### config.mk
export PLATFORM = ihp-sg13g2
export DESIGN_NAME = move_sequencer_flat
export DESIGN_NICKNAME = d
export VERILOG_FILES = /design/src/rtl/move_sequencer_if.sv /design/src/rtl/move_sequencer.sv /design/src/flat_wrapper.sv
export SDC_FILE = /design/constraint.sdc
export NUM_CORES = 1
export LEC_CHECK = 0
export ABC_AREA = 1
export BUFFER_PORTS_ARGS = -buffer_cell sg13g2_buf_2
export CORE_MARGIN = 25
export CORE_UTILIZATION = 45
export CTS_BUF_LIST = sg13g2_buf_4
export CTS_CLUSTER_DIAMETER = 100
export DETAILED_ROUTE_END_ITERATION = 10
export GPL_ROUTABILITY_DRIVEN = 0
export MAX_ROUTING_LAYER = Metal4
export PLACE_DENSITY = 0.71
export SLEW_MARGIN = 20
export SYNTH_ARGS = -nofsm -noshare
export SYNTH_HDL_FRONTEND = slang
export SYNTH_SLANG_ARGS = --single-unit
### constraint.sdc
create_clock -name clk -period 2.4 [get_ports clk]
set_input_delay 0.36 -clock clk [delete_from_list [all_inputs] [get_ports clk]]
set_output_delay 0.36 -clock clk [all_outputs]
set_load 0.005 [all_outputs]
### src/rtl/move_sequencer_if.sv
// Data-memory port bundle between the move sequencer (master) and the memory (slave).
// Reads are combinational on raddr; writes are one word per cycle when write_en is high.
`timescale 1ns/1ps
interface move_sequencer_if #(
  parameter int SIZE = 16,
  parameter int AW   = 6
);
  logic [AW-1:0]   waddr;
  logic [SIZE-1:0] write_data;
  logic            write_en;
  logic [AW-1:0]   raddr;
  logic [SIZE-1:0] read_data;

  modport master (output waddr, output write_data, output write_en, output raddr, input read_data);
  modport slave  (input waddr, input write_data, input write_en, input raddr, output read_data);
endinterface

### src/rtl/move_sequencer.sv
// Game-move controller: polls joystick/button words, moves the 3x3 selection cursor,
// places pieces into the player grids, toggles the turn word and clears the board.
`timescale 1ns/1ps
module move_sequencer #(
  parameter int SIZE           = 16,
  parameter int AW             = 6,
  parameter int JOYSTICK_ADDR  = 0,
  parameter int BUTTON_ADDR    = 29,
  parameter int PLAYER0_START  = 1,
  parameter int SELECTED_START = 10,
  parameter int PLAYER1_START  = 19,
  parameter int TURN_ADDR      = 28,
  parameter int CURSOR_RESET   = 4
) (
  input  logic                  clk,
  input  logic                  rst_n,
  input  logic                  clear_req,
  move_sequencer_if.master      bus,
  output logic [3:0]            cursor,
  output logic                  turn,
  output logic                  busy,
  output logic                  move_done,
  output logic                  move_reject
);

  localparam logic [3:0] S_CLR      = 4'd0;
  localparam logic [3:0] S_SEL_INIT = 4'd1;
  localparam logic [3:0] S_POLL_J   = 4'd2;
  localparam logic [3:0] S_MOVE_CLR = 4'd3;
  localparam logic [3:0] S_MOVE_SET = 4'd4;
  localparam logic [3:0] S_POLL_B   = 4'd5;
  localparam logic [3:0] S_CHK0     = 4'd6;
  localparam logic [3:0] S_CHK1     = 4'd7;
  localparam logic [3:0] S_WR_CELL  = 4'd8;
  localparam logic [3:0] S_WR_TURN  = 4'd9;

  localparam logic [AW-1:0] JOY_A  = AW'(JOYSTICK_ADDR);
  localparam logic [AW-1:0] BTN_A  = AW'(BUTTON_ADDR);
  localparam logic [AW-1:0] P0_A   = AW'(PLAYER0_START);
  localparam logic [AW-1:0] SEL_A  = AW'(SELECTED_START);
  localparam logic [AW-1:0] P1_A   = AW'(PLAYER1_START);
  localparam logic [AW-1:0] TURN_A = AW'(TURN_ADDR);
  localparam logic [AW-1:0] CLR_FIRST = AW'(1);
  localparam logic [3:0]    CUR_RST   = 4'(CURSOR_RESET);

  logic [3:0]      state_reg, state_next;
  logic [AW-1:0]   clr_addr_reg, clr_addr_next;
  logic [3:0]      cursor_reg, cursor_next;
  logic [3:0]      new_cursor_reg, new_cursor_next;
  logic            turn_reg, turn_next;
  logic            joy_prev_reg, joy_prev_next;
  logic            btn_prev_reg, btn_prev_next;
  logic            clear_pending_reg, clear_pending_next;
  logic            we_reg, we_next;
  logic [AW-1:0]   waddr_reg, waddr_next;
  logic [SIZE-1:0] wdata_reg, wdata_next;
  logic            done_reg, done_next;
  logic            reject_reg, reject_next;
  logic [AW-1:0]   raddr_c;

  logic [3:0] dir;
  logic       dir_any;
  logic       btn;
  logic       cell_taken;
  logic [3:0] target;

  assign dir        = bus.read_data[3:0];
  assign dir_any    = |dir;
  assign btn        = bus.read_data[0];
  assign cell_taken = |bus.read_data;

  // Highest-priority direction wins (up > down > left > right); edges clamp, no wrap.
  function automatic logic [3:0] step_cursor(input logic [3:0] c, input logic [3:0] d);
    logic [1:0] row;
    logic [3:0] col;
    logic [3:0] res;
    if (c >= 4'd6) begin
      row = 2'd2;
      col = c - 4'd6;
    end else if (c >= 4'd3) begin
      row = 2'd1;
      col = c - 4'd3;
    end else begin
      row = 2'd0;
      col = c;
    end
    res = c;
    if (d[0]) begin
      if (row != 2'd0) res = c - 4'd3;
    end else if (d[1]) begin
      if (row != 2'd2) res = c + 4'd3;
    end else if (d[2]) begin
      if (col != 4'd0) res = c - 4'd1;
    end else if (d[3]) begin
      if (col != 4'd2) res = c + 4'd1;
    end
    return res;
  endfunction

  function automatic logic [AW-1:0] cell_addr(input logic [AW-1:0] base, input logic [3:0] c);
    return base + AW'(c);
  endfunction

  assign target = step_cursor(cursor_reg, dir);

  always_comb begin
    state_next         = state_reg;
    clr_addr_next      = clr_addr_reg;
    cursor_next        = cursor_reg;
    new_cursor_next    = new_cursor_reg;
    turn_next          = turn_reg;
    joy_prev_next      = joy_prev_reg;
    btn_prev_next      = btn_prev_reg;
    clear_pending_next = clear_pending_reg | clear_req;
    we_next            = 1'b0;
    waddr_next         = waddr_reg;
    wdata_next         = wdata_reg;
    done_next          = 1'b0;
    reject_next        = 1'b0;
    raddr_c            = JOY_A;

    case (state_reg)
      S_CLR: begin
        we_next     = 1'b1;
        waddr_next  = clr_addr_reg;
        wdata_next  = '0;
        turn_next   = 1'b0;
        cursor_next = CUR_RST;
        if (clr_addr_reg == TURN_A) begin
          state_next = S_SEL_INIT;
        end else begin
          clr_addr_next = clr_addr_reg + AW'(1);
        end
      end

      S_SEL_INIT: begin
        we_next    = 1'b1;
        waddr_next = cell_addr(SEL_A, cursor_reg);
        wdata_next = SIZE'(1);
        state_next = S_POLL_J;
      end

      S_POLL_J: begin
        raddr_c       = JOY_A;
        joy_prev_next = dir_any;
        if (clear_pending_reg || clear_req) begin
          state_next         = S_CLR;
          clr_addr_next      = CLR_FIRST;
          clear_pending_next = 1'b0;
        end else if (dir_any && !joy_prev_reg && (target != cursor_reg)) begin
          new_cursor_next = target;
          state_next      = S_MOVE_CLR;
        end else begin
          // Covers no edge as well as a clamped move: nothing to write.
          state_next = S_POLL_B;
        end
      end

      S_MOVE_CLR: begin
        we_next    = 1'b1;
        waddr_next = cell_addr(SEL_A, cursor_reg);
        wdata_next = '0;
        state_next = S_MOVE_SET;
      end

      S_MOVE_SET: begin
        we_next     = 1'b1;
        waddr_next  = cell_addr(SEL_A, new_cursor_reg);
        wdata_next  = SIZE'(1);
        cursor_next = new_cursor_reg;
        state_next  = S_POLL_B;
      end

      S_POLL_B: begin
        raddr_c       = BTN_A;
        btn_prev_next = btn;
        state_next    = (btn && !btn_prev_reg) ? S_CHK0 : S_POLL_J;
      end

      S_CHK0: begin
        raddr_c = cell_addr(P0_A, cursor_reg);
        if (cell_taken) begin
          reject_next = 1'b1;
          state_next  = S_POLL_J;
        end else begin
          state_next = S_CHK1;
        end
      end

      S_CHK1: begin
        raddr_c = cell_addr(P1_A, cursor_reg);
        if (cell_taken) begin
          reject_next = 1'b1;
          state_next  = S_POLL_J;
        end else begin
          state_next = S_WR_CELL;
        end
      end

      S_WR_CELL: begin
        we_next    = 1'b1;
        waddr_next = cell_addr(turn_reg ? P1_A : P0_A, cursor_reg);
        wdata_next = SIZE'(1);
        state_next = S_WR_TURN;
      end

      S_WR_TURN: begin
        we_next    = 1'b1;
        waddr_next = TURN_A;
        wdata_next = {{(SIZE-1){1'b0}}, ~turn_reg};
        turn_next  = ~turn_reg;
        done_next  = 1'b1;
        state_next = S_POLL_J;
      end

      default: begin
        state_next    = S_CLR;
        clr_addr_next = CLR_FIRST;
      end
    endcase
  end

  always_ff @(posedge clk or negedge rst_n) begin
    if (!rst_n) begin
      state_reg         <= S_CLR;
      clr_addr_reg      <= CLR_FIRST;
      cursor_reg        <= CUR_RST;
      new_cursor_reg    <= CUR_RST;
      turn_reg          <= 1'b0;
      joy_prev_reg      <= 1'b0;
      btn_prev_reg      <= 1'b0;
      clear_pending_reg <= 1'b0;
      we_reg            <= 1'b0;
      waddr_reg         <= '0;
      wdata_reg         <= '0;
      done_reg          <= 1'b0;
      reject_reg        <= 1'b0;
    end else begin
      state_reg         <= state_next;
      clr_addr_reg      <= clr_addr_next;
      cursor_reg        <= cursor_next;
      new_cursor_reg    <= new_cursor_next;
      turn_reg          <= turn_next;
      joy_prev_reg      <= joy_prev_next;
      btn_prev_reg      <= btn_prev_next;
      clear_pending_reg <= clear_pending_next;
      we_reg            <= we_next;
      waddr_reg         <= waddr_next;
      wdata_reg         <= wdata_next;
      done_reg          <= done_next;
      reject_reg        <= reject_next;
    end
  end

  assign bus.write_en   = we_reg;
  assign bus.waddr      = waddr_reg;
  assign bus.write_data = wdata_reg;
  assign bus.raddr      = raddr_c;
  assign cursor         = cursor_reg;
  assign turn           = turn_reg;
  assign busy           = (state_reg != S_POLL_J) && (state_reg != S_POLL_B);
  assign move_done      = done_reg;
  assign move_reject    = reject_reg;

endmodule

### src/flat_wrapper.sv
// flat-port wrapper written by rule: the top's interface ports become plain ports
module move_sequencer_flat 
#(
  parameter int SIZE           = 16,
  parameter int AW             = 6,
  parameter int JOYSTICK_ADDR  = 0,
  parameter int BUTTON_ADDR    = 29,
  parameter int PLAYER0_START  = 1,
  parameter int SELECTED_START = 10,
  parameter int PLAYER1_START  = 19,
  parameter int TURN_ADDR      = 28,
  parameter int CURSOR_RESET   = 4
)
  (clk, rst_n, clear_req, cursor, turn, busy, move_done, move_reject, bus_waddr, bus_write_data, bus_write_en, bus_raddr, bus_read_data);
  move_sequencer_if #(.SIZE(SIZE), .AW(AW)) bus_i ();
  input  logic clk;
  input  logic rst_n;
  input  logic clear_req;
  output logic [3:0] cursor;
  output logic turn;
  output logic busy;
  output logic move_done;
  output logic move_reject;
  output wire logic [$bits(bus_i.waddr)-1:0] bus_waddr;
  output wire logic [$bits(bus_i.write_data)-1:0] bus_write_data;
  output wire logic [$bits(bus_i.write_en)-1:0] bus_write_en;
  output wire logic [$bits(bus_i.raddr)-1:0] bus_raddr;
  input wire logic [$bits(bus_i.read_data)-1:0] bus_read_data;
  assign bus_waddr = bus_i.waddr;
  assign bus_write_data = bus_i.write_data;
  assign bus_write_en = bus_i.write_en;
  assign bus_raddr = bus_i.raddr;
  assign bus_i.read_data = bus_read_data;
  move_sequencer #(.SIZE(SIZE), .AW(AW), .JOYSTICK_ADDR(JOYSTICK_ADDR), .BUTTON_ADDR(BUTTON_ADDR), .PLAYER0_START(PLAYER0_START), .SELECTED_START(SELECTED_START), .PLAYER1_START(PLAYER1_START), .TURN_ADDR(TURN_ADDR), .CURSOR_RESET(CURSOR_RESET)) u_core (.clk(clk), .rst_n(rst_n), .clear_req(clear_req), .bus(bus_i), .cursor(cursor), .turn(turn), .busy(busy), .move_done(move_done), .move_reject(move_reject));
endmodule
Yosys cells after proc, flatten, opt, wreduce, memory -nomap -nowiden
Cells that the tools add are included.
{"block": "word_totals", "input_bits": 19, "out_inout_bits": 37, "ff_bits": 47}
{"block": "classes", "bitwise_logic": 4, "eq_ne": 18, "reduce_logical": 25, "add_sub_neg": 11, "n_lt_le_gt_ge": 2, "mux": 34}
{"operator": "$mux W4", "n": 13}
{"operator": "$pmux W16 S3", "n": 1}
{"operator": "$pmux W4 S9", "n": 1}
{"operator": "$pmux W6 S3", "n": 2}
{"operator": "$pmux W6 S5", "n": 1}
{"operator": "$eq A4 B3 Y1 const B", "n": 4}
{"operator": "$reduce_or A16 Y1", "n": 1}
{"operator": "$mux W6", "n": 2}
{"operator": "$add A4 B4 Y5 const A", "n": 2}
{"operator": "$mux W3", "n": 3}
{"operator": "$eq A4 B2 Y1 const B", "n": 2}
{"operator": "$eq A4 B4 Y1 const B", "n": 2}
{"operator": "$ne A4 B2 Y1 const B", "n": 2}
{"operator": "$pmux W4 S2", "n": 1}
{"operator": "$reduce_or A2 Y1", "n": 4}
{"operator": "$reduce_or A8 Y1", "n": 1}
{"operator": "$mux W1", "n": 7}
{"operator": "$add A5 B4 Y6 const A", "n": 1}
{"operator": "$add A6 B1 Y6 const B", "n": 1}
{"operator": "$add A6 B4 Y6", "n": 1}
{"operator": "$eq A6 B5 Y1 const B", "n": 1}
{"operator": "$reduce_and A3 Y1", "n": 2}
{"operator": "$reduce_bool A2 Y1", "n": 3}
{"operator": "$reduce_or A6 Y1", "n": 1}
{"operator": "27 further kinds", "n": 35}

Logic depth before layout (Yosys ltp)
{"block": "depth", "ltp_word": 14, "depth_mapped": 16, "ltp_nobuf": 15}

Worst setup path before layout
Ideal clock, no wire load.
{"block": "synth_path", "path_type": "input-to-reg", "from": "input port clear_req", "to": "register u_core.clr_addr_reg[4]", "arrival_time_ns": 1.107, "n_path_buf": 0, "setup_ns": 0.121, "slack_ns": 1.172, "cell_stages": 8, "cell_sequence": "nor2_1 -> nor2b_2 -> nor2_2 -> nand4_1 -> nor3_2 -> nand2_2 -> xnor2_1 -> nor2_1"}
{"block": "synth_via", "elab_chain_cells": 3}
{"element": "start: declaration", "line_no": "flat_wrapper.sv:18", "source": "input logic clear_req;"}
{"element": "$logic_or A1 B1 Y1", "line_no": "move_sequencer.sv:146", "source": "if (clear_pending_reg || clear_req) begin"}
{"element": "$ne A2 B1 Y1 (no line)"}
{"element": "$reduce_and A3 Y1 (no line)"}
{"element": "end signal: assignment", "line_no": "move_sequencer.sv:240", "source": "clr_addr_reg <= clr_addr_next;"}
{"element": "end: declaration", "line_no": "move_sequencer.sv:47", "source": "logic [AW-1:0] clr_addr_reg, clr_addr_next;"}
No other way between the ends.
A chain may end at the register's enable or synchronous reset.

Final worst setup path
{"block": "layout_path", "from": "register u_core.cursor_reg[0], in the netlist u_core.cursor[0]", "to": "output port bus_raddr[2]"}
{"block": "layout_via", "elab_chain_cells": 2, "elab_cells_between_ends": 3, "classes_between": "add/sub: 2; mux: 1"}
{"element": "start: declaration", "line_no": "move_sequencer.sv:48", "source": "logic [3:0] cursor_reg, cursor_next;"}
{"element": "start signal: assignment", "line_no": "move_sequencer.sv:241", "source": "cursor_reg <= cursor_next;"}
{"element": "$add A5 B4 Y6 or $add A1 B4 Y5 (tied branches)", "line_no": "move_sequencer.sv:101", "source": "return base + AW'(c);"}
{"element": "$pmux W6 S3 *", "line_no": "move_sequencer.sv:122", "source": "case (state_reg)"}
{"element": "end: declaration", "line_no": "flat_wrapper.sv:27", "source": "output wire logic [$bits(bus_i.raddr)-1:0] bus_raddr;"}
Mark *: on every way between the ends. The rest lies on a longest branch, timed or not.

==> metrics <==
Layout Cells excl Fill=roughly 400; cell total after placement=387; total power density per cell area=about 460 mW/mm^2; achievable frequency=about 570 MHz; run status=complete, no violations; die extent in x=about 150 um; layout cell share with drive strength beyond 1=a little over a fifth; residual DRC count=0; kind of critical path=flip-flop to primary output; Max-cap violations=0; Min Clock Period, post-route=~1700 ps; post-route design area=roughly 0.0047 mm^2; die outline height=147 um; number of storage elements in the synthesis netlist=32; TritonCTS clock tree=built; commonest non-fill, non-tap cell in the layout=sg13g2_nand2_1; H-tree lvl count=3; Post-Route Setup TNS=0 ps; slack of the worst reg-to-reg path=830 ps; post-synthesis to final-layout area growth=11.3%; Yosys Warn Count=1; routed wl Metal3=~4400 um; number of instances in the synthesized netlist=approximately 340; Metal4 wirelength from detailed routing=173 um; cells traversed along the worst timing path=buf_1 > nor2_2 > inv_2 > nor2_1 > nor2_1 > o21ai_1 > o21ai_1 > buf_2; measured slew at the worst slew-check pin=299 ps; area fraction of the dominant cell type after synthesis=around 37%; largest net degree at the start of global routing=9; cts bufs inserted=9; maximum fanout count along the critical path=6; most used cells in the layout excluding fill and tap cells=sg13g2_nand2_1 (54), sg13g2_nor2_1 (48), sg13g2_inv_1 (43); starting utilization of the core area=between 40% and 50%; sequential fraction of the synthesis area=between 30% and 40%; number of buffers inserted by hold repair at cts=0; CP Launch Point=u_core.cursor[0]$_DFFE_PN0P_; worst-case clock skew=8.25 ps; setup repair after global routing missed its margin=false; cell count of the worst reg-to-reg path=14; total vias in the final route=2245; setup-violating endpoint count in the final report=0; clock-pin slew of the registers on the worst-case setup and hold paths=approximately 40 ps; fraction of power consumed by sequential logic=49.1%; number of gates on the worst path with buffers counted=8; clock root buffer=sg13g2_buf_4; Slew Limit Headroom=a little under 90%; type of the most critical hold path=flip-flop to flip-flop; average routed wire per standard cell=23.6 um; first-pass iteration count of the detailed router=4; DR iter-0 viols=about 140; critical register-to-register path endpoint=u_core.new_cursor_reg[1]$_DFFE_PN0P_; number of setup buffers added after CTS=0; CTS Buffer Depth=2; Detailed Route WL=9340 um; die outline area=around 0.022 mm^2; startpoint type of the worst setup path=flip-flop; wl on Metal2=around 4800 um; leakage power of the design=between 0.2 and 0.3 uW; Netlist cell types=29; largest cells by area after synthesis=sg13g2_dfrbpq_1 (37%), sg13g2_nand2_1 (9.3%), sg13g2_nor2_1 (8.2%); combinational share of power=between 30% and 40%; per-cell via count in the routed design=around 5.7; DRT antenna net count=0; n_taps=0; Detailed Place HPWL=7740 um; worst endpoint data arrival time=about 1400 ps; synthesized area divided by synthesized cell count=about 12 um^2; standard-cell rows=25; start of the worst register-to-register path=u_core.cursor[0]$_DFFE_PN0P_; Slowest-stage cell, CP=sg13g2_dfrbpq_1; clock sinks=32; family of cells with the greatest summed delay on the critical path=simple AND/OR/NAND/NOR gates; initial antenna violation count=0; required time at the endpoint of the critical path=~2000 ps; Worst Hold Slack=291 ps; CP max stage delay=around 230 ps; pins over their fanout limit=0; period utilisation layout=between 70% and 80%; global-route total usage across every layer=8.43%; post-layout total power=2180 uW; Critical path destination=bus_raddr[2]; number of nets in the layout=417; VDD IR-drop max=approximately 4.5 mV; internal power=1430 uW; Core Footprint=between 0.009 and 0.01 mm^2; total of fill cells in the finished design=approximately 560; top metal layer carrying routed signals=Metal4; Antenna Diode Count=0; category of the worst setup path capture point=primary output; WP buf/inv=3; final hold viol count=0; GRT overflow=0; sw frac=34.2%; clock insertion delay at the later pin of the skew report=approximately 230 ps; number of global-route vias before repair=roughly 2400; placed inst area=~0.0046 mm^2; P_sw=744 uW; Max Transition Viols Final=0; global-route wire length before repair=between 10000 and 15000 um; fraction of power consumed by the clock network=roughly an eighth; post-synthesis cell type with the largest combined area=sg13g2_dfrbpq_1; io pins=between 50 and 60; total of cells resized after clock tree synthesis=0; post-synthesis instance area=around 0.0042 mm^2; number of I/O port buffers=40
kinds of logic (layout without fill, tap and decap cells):
logic type	after synthesis	in the layout	synth area share (%)
and+or+nand+nor	171	171	34.0
buffers and inverters	70	113	12.7
AOI/OAI and AO/OA	58	58	13.7
DFF	32	32	37.0
xor gates and xnor gates	7	7	2.40
other	1	15	0.171
Yosys cell counts:
cell	number
sg13g2_a21o_1	5
sg13g2_a21oi_1	16
sg13g2_a21oi_2	3
sg13g2_a221oi_1	3
sg13g2_a22oi_1	3
sg13g2_and2_1	1
sg13g2_buf_1	15
sg13g2_buf_16	1
sg13g2_buf_8	2
sg13g2_dfrbpq_1	32
sg13g2_inv_1	43
sg13g2_inv_16	1
sg13g2_inv_2	5
sg13g2_inv_4	3
sg13g2_nand2_1	54
sg13g2_nand2_2	14
sg13g2_nand2b_1	1
sg13g2_nand3_1	23
sg13g2_nand4_1	4
sg13g2_nor2_1	48
sg13g2_nor2_2	8
sg13g2_nor2b_1	1
sg13g2_nor2b_2	3
sg13g2_nor3_1	9
sg13g2_nor3_2	1
sg13g2_nor4_1	4
sg13g2_o21ai_1	28
sg13g2_tielo	1
sg13g2_xnor2_1	7
layer usage:
layer	up-vias	global-route usage (%)
Metal1	1206	-
Metal2	1009	14.7
Metal3	30	10.1
Metal4	0	0
Metal5	-	-
worst reg2reg max path, delay by kind of cell (launching register included):
kind	cells	stage delay, ps
and+or+nand+nor	12	920
DFF	1	250
buffers and inverters	1	220
AOI/OAI and AO/OA	1	70
final cells by class:
cell class / instances / area [um^2] / area share, %
Clock buffer: 9 / 131 / 2.77
Inverter: 52 / 337 / 7.15
Tie cell: 15 / 109 / 2.31
Timing Repair Buffer: 52 / 450 / 9.54
Multi-Input combinational cell: 236 / 2120 / 45.0
Sequential cell: 32 / 1570 / 33.2
metrics by stage:
step	setup slack, ps	util [%]
after floorplan	1170	-
after global placement	864	50.3
after detailed placement	844	50.3
after CTS	637	51.7
after global routing	473	51.7
final	657	51.7
power groups by stage:
stage	registers [uW]	clock network [uW]	logic [uW]
2_1_floorplan	1050	0	611
3_3_place_gp	1080	0	834
3_5_place_dp	1080	0	843
4_1_cts	1070	269	849
5_1_grt	1090	291	960
6_report	1070	262	846
worst min-delay path by stage:
stage	startpoint	endpoint	slack, ps	depth (start not counted)
CTS	u_core.bus.waddr[3]$_DFFE_PN0P_	u_core.bus.waddr[3]$_DFFE_PN0P_	290	2
global route	rst_n	u_core.bus.write_en$_DFF_PN0_	290	1
detailed placement	u_core.bus.waddr[3]$_DFFE_PN0P_	u_core.bus.waddr[3]$_DFFE_PN0P_	280	2
finish	u_core.bus.waddr[4]$_DFFE_PN0P_	u_core.bus.waddr[4]$_DFFE_PN0P_	290	2
global placement	u_core.bus.waddr[3]$_DFFE_PN0P_	u_core.bus.waddr[3]$_DFFE_PN0P_	280	2
floorplan	u_core.new_cursor_reg[0]$_DFFE_PN0P_	u_core.new_cursor_reg[0]$_DFFE_PN0P_	270	2
Note: power is estimated with default switching activity, not from simulation.
